<file path="config.mk">
export PLATFORM = ihp-sg13g2
export DESIGN_NAME = gesture_cmd_scheduler_flat
export DESIGN_NICKNAME = d
export VERILOG_FILES = /design/src/rtl/gesture_cmd_scheduler_if.sv /design/src/rtl/gesture_cmd_scheduler.sv /design/src/flat_wrapper.sv
export SDC_FILE = /design/constraint.sdc
export NUM_CORES = 1
export LEC_CHECK = 0
export ABC_AREA = 1
export BUFFER_PORTS_ARGS = -buffer_cell sg13g2_buf_1
export CORE_MARGIN = 24
export CORE_UTILIZATION = 40
export CTS_BUF_LIST = sg13g2_buf_8
export DETAILED_ROUTE_END_ITERATION = 10
export SYNTH_ARGS = -nofsm -noshare
export SYNTH_HDL_FRONTEND = slang
export SYNTH_SLANG_ARGS = --single-unit
export TNS_END_PERCENT = 20
</file>
<file path="constraint.sdc">
create_clock -name clk -period 1.7 [get_ports clk]
set_clock_uncertainty 0.15 [all_clocks]
set_input_delay 0.17 -clock clk [delete_from_list [all_inputs] [get_ports clk]]
set_output_delay 0.17 -clock clk [all_outputs]
set_load 0.03 [all_outputs]
</file>
<file path="src/rtl/gesture_cmd_scheduler_if.sv">
// Command handshake between the gesture scheduler (master) and the servo
// command path (slave).
interface gesture_cmd_scheduler_if;
    logic       cmd_valid;
    logic       cmd_ready;
    logic [2:0] cmd_code;

    modport master (output cmd_valid, output cmd_code, input cmd_ready);
    modport slave  (input cmd_valid, input cmd_code, output cmd_ready);
endinterface

</file>
<file path="src/rtl/gesture_cmd_scheduler.sv">
// Debounces per-frame finger counts and issues each new stable gesture once,
// then holds off for a number of frames. Define GESTURE_WATCHDOG_EN for the HOME watchdog.
module gesture_cmd_scheduler #(
    parameter int STABLE_FRAMES  = 4,
    parameter int HOLDOFF_FRAMES = 8,
    parameter int TIMEOUT_CYCLES = 5_000_000
) (
    input  logic                            clk,
    input  logic                            rst_n,
    input  logic                            enable,
    input  logic                            count_valid,
    input  logic [2:0]                      finger_count,
    input  logic                            hand_detected,
    gesture_cmd_scheduler_if.master         cmd,
    output logic                            busy,
    output logic                            timeout_flag
);
    localparam int RW = $clog2(STABLE_FRAMES + 1);
    localparam int HW = (HOLDOFF_FRAMES > 0) ? $clog2(HOLDOFF_FRAMES + 1) : 1;
    localparam logic [2:0] HOME = 3'd7;

    typedef enum logic [1:0] {S_IDLE, S_TRACK, S_ISSUE, S_HOLDOFF} state_t;

    state_t        state_q, state_d;
    logic [2:0]    cand_q, cand_d;
    logic [RW-1:0] run_cnt_q, run_cnt_d;
    logic [2:0]    last_cmd_q, last_cmd_d;
    logic [HW-1:0] hold_cnt_q, hold_cnt_d;
    logic          cmd_valid_q, cmd_valid_d;
    logic [2:0]    cmd_code_q, cmd_code_d;
    logic [2:0]    samp;
    logic [RW-1:0] run_inc;

`ifdef GESTURE_WATCHDOG_EN
    localparam int WW = $clog2(TIMEOUT_CYCLES + 1);
    logic [WW-1:0] wd_cnt_q, wd_cnt_d;
    logic          timeout_flag_q, timeout_flag_d;
`endif

    assign samp    = !hand_detected ? HOME : ((finger_count > 3'd5) ? 3'd5 : finger_count);
    assign run_inc = (run_cnt_q == RW'(STABLE_FRAMES)) ? run_cnt_q : run_cnt_q + RW'(1);

    always_comb begin
        state_d     = state_q;
        cand_d      = cand_q;
        run_cnt_d   = run_cnt_q;
        last_cmd_d  = last_cmd_q;
        hold_cnt_d  = hold_cnt_q;
        cmd_valid_d = cmd_valid_q;
        cmd_code_d  = cmd_code_q;

        case (state_q)
            S_IDLE: begin
                if (enable) state_d = S_TRACK;
            end
            S_TRACK: begin
                if (!enable) begin
                    state_d = S_IDLE;
                end else if (count_valid) begin
                    cand_d    = samp;
                    run_cnt_d = (samp == cand_q) ? run_inc : RW'(1);
                    if (run_cnt_d == RW'(STABLE_FRAMES) && samp != last_cmd_q) begin
                        state_d     = S_ISSUE;
                        cmd_valid_d = 1'b1;
                        cmd_code_d  = samp;
                    end
                end
            end
            S_ISSUE: begin
                // enable is only honoured once the offered command is accepted
                if (cmd.cmd_ready) begin
                    cmd_valid_d = 1'b0;
                    last_cmd_d  = cmd_code_q;
                    run_cnt_d   = '0;
                    if (!enable) begin
                        state_d = S_IDLE;
                    end else if (HOLDOFF_FRAMES == 0) begin
                        state_d = S_TRACK;
                    end else begin
                        state_d    = S_HOLDOFF;
                        hold_cnt_d = HW'(HOLDOFF_FRAMES);
                    end
                end
            end
            S_HOLDOFF: begin
                if (!enable) begin
                    state_d = S_IDLE;
                end else if (count_valid) begin
                    hold_cnt_d = hold_cnt_q - HW'(1);
                    if (hold_cnt_q == HW'(1)) state_d = S_TRACK;
                end
            end
            default: state_d = S_IDLE;
        endcase

`ifdef GESTURE_WATCHDOG_EN
        wd_cnt_d       = wd_cnt_q;
        timeout_flag_d = timeout_flag_q;
        if (count_valid) timeout_flag_d = 1'b0;
        // a count_valid in the trip cycle takes priority and just clears the counter
        if (enable && (state_q == S_TRACK || state_q == S_HOLDOFF)) begin
            if (count_valid) begin
                wd_cnt_d = '0;
            end else if (wd_cnt_q == WW'(TIMEOUT_CYCLES - 1)) begin
                wd_cnt_d       = '0;
                timeout_flag_d = 1'b1;
                run_cnt_d      = '0;
                if (last_cmd_q != HOME) begin
                    state_d     = S_ISSUE;
                    cmd_valid_d = 1'b1;
                    cmd_code_d  = HOME;
                end else begin
                    state_d = S_TRACK;
                end
            end else begin
                wd_cnt_d = wd_cnt_q + WW'(1);
            end
        end else begin
            wd_cnt_d = '0;
        end
`endif

        if (state_d == S_IDLE) run_cnt_d = '0;
    end

    always_ff @(posedge clk) begin
        if (!rst_n) begin
            state_q     <= S_IDLE;
            cand_q      <= HOME;
            run_cnt_q   <= '0;
            last_cmd_q  <= HOME;
            hold_cnt_q  <= '0;
            cmd_valid_q <= 1'b0;
            cmd_code_q  <= HOME;
        end else begin
            state_q     <= state_d;
            cand_q      <= cand_d;
            run_cnt_q   <= run_cnt_d;
            last_cmd_q  <= last_cmd_d;
            hold_cnt_q  <= hold_cnt_d;
            cmd_valid_q <= cmd_valid_d;
            cmd_code_q  <= cmd_code_d;
        end
    end

`ifdef GESTURE_WATCHDOG_EN
    always_ff @(posedge clk) begin
        if (!rst_n) begin
            wd_cnt_q       <= '0;
            timeout_flag_q <= 1'b0;
        end else begin
            wd_cnt_q       <= wd_cnt_d;
            timeout_flag_q <= timeout_flag_d;
        end
    end
    assign timeout_flag = timeout_flag_q;
`else
    assign timeout_flag = 1'b0;
`endif

    assign cmd.cmd_valid = cmd_valid_q;
    assign cmd.cmd_code  = cmd_code_q;
    assign busy          = (state_q == S_ISSUE) || (state_q == S_HOLDOFF);
endmodule

</file>
<file path="src/flat_wrapper.sv">
// flat-port wrapper written by rule: the top's interface ports become plain ports
module gesture_cmd_scheduler_flat 
#(
    parameter int STABLE_FRAMES  = 4,
    parameter int HOLDOFF_FRAMES = 8,
    parameter int TIMEOUT_CYCLES = 5_000_000
)
  (clk, rst_n, enable, count_valid, finger_count, hand_detected, busy, timeout_flag, cmd_cmd_valid, cmd_cmd_code, cmd_cmd_ready);
  gesture_cmd_scheduler_if cmd_i ();
  input  logic clk;
  input  logic rst_n;
  input  logic enable;
  input  logic count_valid;
  input  logic [2:0] finger_count;
  input  logic hand_detected;
  output logic busy;
  output logic timeout_flag;
  output wire logic [$bits(cmd_i.cmd_valid)-1:0] cmd_cmd_valid;
  output wire logic [$bits(cmd_i.cmd_code)-1:0] cmd_cmd_code;
  input wire logic [$bits(cmd_i.cmd_ready)-1:0] cmd_cmd_ready;
  assign cmd_cmd_valid = cmd_i.cmd_valid;
  assign cmd_cmd_code = cmd_i.cmd_code;
  assign cmd_i.cmd_ready = cmd_cmd_ready;
  gesture_cmd_scheduler #(.STABLE_FRAMES(STABLE_FRAMES), .HOLDOFF_FRAMES(HOLDOFF_FRAMES), .TIMEOUT_CYCLES(TIMEOUT_CYCLES)) u_core (.clk(clk), .rst_n(rst_n), .enable(enable), .count_valid(count_valid), .finger_count(finger_count), .hand_detected(hand_detected), .cmd(cmd_i), .busy(busy), .timeout_flag(timeout_flag));
endmodule
</file>
==> results of run 1 <==
==> worst max-delay path by stage <==
stage                           end               from  slack (ns)
2_1_floorplan  u_core.hold_cnt_q[3]  u_core.state_q[1]        0.40
3_3_place_gp    u_core.run_cnt_q[1]      hand_detected        0.21
3_5_place_dp    u_core.run_cnt_q[1]      hand_detected        0.12
4_1_cts         u_core.run_cnt_q[1]      hand_detected        0.27
5_1_grt        u_core.hold_cnt_q[3]  u_core.state_q[1]        0.16
6_report        u_core.run_cnt_q[1]      hand_detected        0.27
==> placed cells by master (no fill, tap or decap), types with 3 or more instances in the layout <==
cell,Yosys,final
inv_1,20,21
tiehi,1,19
buf_1,3,15
nand3_1,8,8
nor2_1,8,8
nor3_2,4,4
o21ai_1,11,11
a22oi_1,3,3
a21oi_1,14,14
nand2_2,4,4
nand2_1,24,24
buf_8,0,5
xnor2_1,4,4
nor2_2,3,3
dfrbpq_1,19,19
==> per-stage QoR <==
stage	utilization, %	cells	power (W)	setup WS [ns]
after floorplan	-	156	0.000620	0.402
final	51.4	174	0.000962	0.268
after detailed placement	48.7	168	0.000634	0.124
after CTS	51.4	174	0.000970	0.267
after global placement	48.7	168	0.000632	0.208
after global routing	51.4	174	0.000993	0.162
==> cells by family after synthesis <==
group,share of synthesized area (%)
simple gates,26.5
compound gates,13.2
buf+inv,7.59
flops,47.5
xor+xnor,4.44
other cells,0.741
==> flip-flops by register name, summed over array words and instances, names as in the netlist <==
| name | count |
|---|---|
| u_core.cand_q | 3 |
| u_core.cmd.cmd_code | 3 |
| u_core.cmd.cmd_valid | 1 |
| u_core.hold_cnt_q | 4 |
| u_core.last_cmd_q | 3 |
| u_core.run_cnt_q | 3 |
| u_core.state_q | 2 |
==> metal layers <==
| layer | wire (µm) | track usage [%] | vias up |
|---|---|---|---|
| Metal1 | - | - | 509 |
| Metal2 | 1810 | 9.40 | 408 |
| Metal3 | 1370 | 5.65 | 10 |
| Metal4 | 29 | 0 | 0 |
| Metal5 | 0 | 0 | - |
==> area by class of cell <==
class	count	area (µm²)	share of cell area, %
flip-flops and latches	19	931	40.5
multi-input cells	92	865	37.6
tie cells	20	145	6.31
inverters	22	127	5.52
clock buffers	5	118	5.13
repair buffers	15	109	4.73
clock inverters	1	5.44	0.237
==> power by group <==
| group | switching (W) | internal (W) |
|---|---|---|
| sequential | 0.00000171 | 0.000580 |
| combinational | 0.0000343 | 0.0000137 |
| clock | 0.000114 | 0.000218 |
| total | 0.000150 | 0.000812 |
==> qor.yml, run 1 <==
status: "finished, final reports clean"
cp-end-kind: "flip-flop"
clk_latency_ns: 0.14
nWellTaps: 0
dr.pass1.iters: 4
r2r_slack_ns: 0.34
io_buffers: 13
cts_made_buffers: 5
synth_seq_cells: 19
dpl_cell_area_um2: 2180
min_path_type: "in2reg"
die_x_um: 118
criticalPathCategory: "in2reg"
cts_resized: 0
hp-start: "rst_n"
cts_root_buffer: "buf_8"
clock-sinks: 19
core_area_um2: 4470
drt_first_iter_violations: 61
dieHeight_um: 118
synthTopCellsByArea: "dfrbpq_1 (48%), nand2_1 (8.9%), a21oi_1 (6.5%)"
gp_congestion: 0.472
antenna_found_initial: 0
cts_tree: "built"
power.density_nw_per_um2: 418
drv_fanout: 0
required_ns: 1.56
clock_tree.htree_level_count: 2
slew_headroom_pct: 93.2
dieArea_um2: 13900
drv_cap: 0
vias: 927
worstHoldEndpoint: "u_core.cmd.cmd_code[1]"
dp_hpwl_um: 2640
route.detailed.drc: 0
avgSynthCellArea_um2: 14.2
setup_viol: 0
wirelength_um: 3210
vias_per_cell: 5.33
yosysTopAreaCellShare_pct: 47.5
hold_ws_ns: 0.0848
max_freq_ghz: 0.698
peakVddDrop_uv: 3040
yosysTopAreaCell: "dfrbpq_1"
cts_max_path_buffers: 2
finalCriticalPeriod_ns: 1.43
path_depth: 10
stdcell_area_um2: 2300
synth.top_cells.by_count: "nand2_1 (24), inv_1 (20), dfrbpq_1 (19), a21oi_1 (14), o21ai_1 (11)"
grt_max_degree: 9
num_rows: 17
synthCells: 138
ctsHoldBuffers: 0
hold_viol: 0
path_buf_inv: 1
min_path_cells: 2
gr-total-overflow: 0
r2r_end: "u_core.hold_cnt_q[3]"
cp-start-kind: "input port"
crit_arrival_ns: 1.29
cts_setup_buffers: 0
worst_path_largest_cell_delay_ns: 0.18
synth-seq-area-share_pct: 47.5
critical_path.top_delay_family: "simple AND/OR/NAND/NOR gates"
grt_pass1_wl_um: 5610
grt.total_usage_pct: 3.65
grt_pass1_vias: 1011
yosys_most_used_dff: "dfrbpq_1"
cp_cell_sequence: "buf_1, nand2_1, xnor2_1, nand2_1, nor3_2, nand2_2, nor2_2, nor2_2, nor2b_2, nor3_2"
yosysWarnings: 1
crit_path_max_fanout: 6
grt_setup_unrepaired: "false"
area_delta_synth_final_pct: 17.4
syn_area_um2: 1960
drv_slew: 0
tns_ns: 0
path_clk_slew_ns: 0.02
worst_path_max_delay_cell: "nand2_1"
drive_gt1_share_pct: 10.9
synth.most_common_cell: "nand2_1"
synth_cell_types: 24
rr_startpoint: "u_core.state_q[1]"
timing.final.crit_share_pct: 84.2
antenna_left: 0
ios: 15
nFillCells: 276
worst_pin_slew_ns: 0.171
routedWlPerCell_um: 18.4
start_util_pct: 43.8
diodes: 0
finalNetCount: 184
cellLeakagePower_nw: 143
ff2ff_path_depth: 9
Power figures use the tool's default switching activity.
==> inputs of run 2 (changes only) <==
Clock period 1.7 ns to 1.4 ns, I/O delays scaled along.
==> run 2 against run 1 <==
  * Sequential share of layout area shrank 0.67 points
  * Worst setup slack lost 0.12 ns
  * Final cell count grew 2.3%
  * Largest power group unchanged
==> qor.yml, run 2 (synthesized netlist as in run 1, its figures left out) <==
diodes: 0
start_util_pct: 43.8
worst_path_max_delay_cell: "nor3_2"
criticalPathCategory: "in2reg"
ff2ff_path_depth: 9
worstHoldEndpoint: "u_core.cmd.cmd_code[1]"
vias_per_cell: 5.25
setup_viol: 0
core_area_um2: 4470
drive_gt1_share_pct: 12.9
r2r_slack_ns: 0.15
antenna_left: 0
stdcell_area_um2: 2340
vias: 934
finalCriticalPeriod_ns: 1.25
min_path_type: "in2reg"
cts_tree: "built"
antenna_found_initial: 0
top_register: "u_core.hold_cnt_q"
ctsHoldBuffers: 0
tns_ns: 0
cp_cell_sequence: "buf_1, buf_1, nand3_1, nand2_1, nand2_1, nor3_2, nand2_2, nor2_2, nor2_2, nor2b_2, nor3_2"
grt.total_usage_pct: 3.62
crit_arrival_ns: 1.12
num_rows: 17
slew_headroom_pct: 92.8
route.detailed.drc: 0
dpl_cell_area_um2: 2210
cts_made_buffers: 5
hold_viol: 0
die_x_um: 118
dr.pass1.iters: 4
r2r_end: "u_core.run_cnt_q[1]"
grt_pass1_wl_um: 5440
rr_startpoint: "u_core.run_cnt_q[0]"
crit_path_max_fanout: 4
dp_hpwl_um: 2680
area_delta_synth_final_pct: 19.6
mostFrequentLayoutCells: "nand2_1 (24), inv_1 (20), buf_1 (19), tiehi (19), dfrbpq_1 (18)"
drv_slew: 0
clock-sinks: 19
drt_first_iter_violations: 89
cellLeakagePower_nw: 141
routedWlPerCell_um: 18.5
hp-start: "rst_n"
drv_cap: 0
power.density_nw_per_um2: 502
required_ns: 1.26
timing.final.crit_share_pct: 89.6
worst_path_largest_cell_delay_ns: 0.14
cp-end-kind: "flip-flop"
final_common_cell: "nand2_1"
grt_pass1_vias: 918
dieArea_um2: 13900
largest_reg_flops: 4
clk_latency_ns: 0.14
finalNetCount: 188
clock_tree.htree_level_count: 2
io_buffers: 13
max_freq_ghz: 0.797
min_path_cells: 2
wirelength_um: 3290
nWellTaps: 0
path_clk_slew_ns: 0.03
gp_congestion: 0.471
ios: 15
cts_max_path_buffers: 2
cts_setup_buffers: 0
drv_fanout: 0
peakVddDrop_uv: 3020
dieHeight_um: 118
status: "finished, final reports clean"
cp-start-kind: "input port"
gr-total-overflow: 0
grt_setup_unrepaired: "false"
grt_max_degree: 9
cts_root_buffer: "buf_8"
worst_pin_slew_ns: 0.180
run 2: cell count changes in the layout (fill, tap and decap cells not counted), sizes merged:
| cell | change |
|---|---|
| buf | +4 |
run 2: area by class of cell:
type                            count  area [µm²]
Clock buffer                        5         118
Clock inverter                      1        5.44
Fill cell                         271        2130
Inverter                           22         129
Multi-Input combinational cell     92         876
Sequential cell                    19         933
Tie cell                           20         145
Timing Repair Buffer               19         138
run 2: critical path: cells and delay by family:
family	cells	cell delay, ns
and+or+nand+nor	9	0.76
buffers and inverters	2	0.21
run 2: how the worst max path moves through the flow:
| stage | from | endpoint | slack (ns) | depth (start not counted) |
|---|---|---|---|---|
| 5_1_grt | u_core.run_cnt_q[1] | u_core.run_cnt_q[1] | 0.01 | 9 |
| 2_1_floorplan | u_core.state_q[1] | u_core.hold_cnt_q[3] | 0.10 | 9 |
| 4_1_cts | u_core.state_q[1] | u_core.hold_cnt_q[3] | 0.03 | 9 |
| 3_3_place_gp | hand_detected | u_core.run_cnt_q[1] | 0.03 | 10 |
| 6_report | hand_detected | u_core.run_cnt_q[1] | 0.15 | 11 |
| 3_5_place_dp | hand_detected | u_core.run_cnt_q[1] | 0.001 | 11 |
run 2: layer usage:
metal   routed length, µm  track usage (%)  vias up  share of wire (%)
Metal4                130                0        0                4.0
Metal3               1390             5.65       26                 42
Metal2               1770             9.23      387                 54
Metal5                  0                0        -                  0
Metal1                  -                -      521                  -
run 2: through the flow:
stage | power (W) | hold WS (ns) | util, % | setup slack [ns] | std cells
2_1_floorplan | 0.000752 | 0.0747 | - | 0.102 | 156
3_3_place_gp | 0.000770 | 0.141 | 49.3 | 0.0291 | 172
3_5_place_dp | 0.000771 | 0.149 | 49.3 | 0.00145 | 172
4_1_cts | 0.00119 | 0.0486 | 52.1 | 0.0260 | 178
5_1_grt | 0.00122 | 0.0702 | 52.4 | 0.0109 | 178
6_report | 0.00118 | 0.0587 | 52.4 | 0.146 | 178
run 2: what timing repair did:
action,in CTS,in global routing
resized for setup,0,4
endpoints found under the setup margin,0,2
hold endpoints to repair,0,0
run 2: power by group:
group	internal (W)	total, W	switching, W
Sequential	0.000705	0.000707	0.00000192
Clock	0.000265	0.000410	0.000145
Combinational	0.0000179	0.0000601	0.0000421
Total	0.000987	0.00118	0.000189
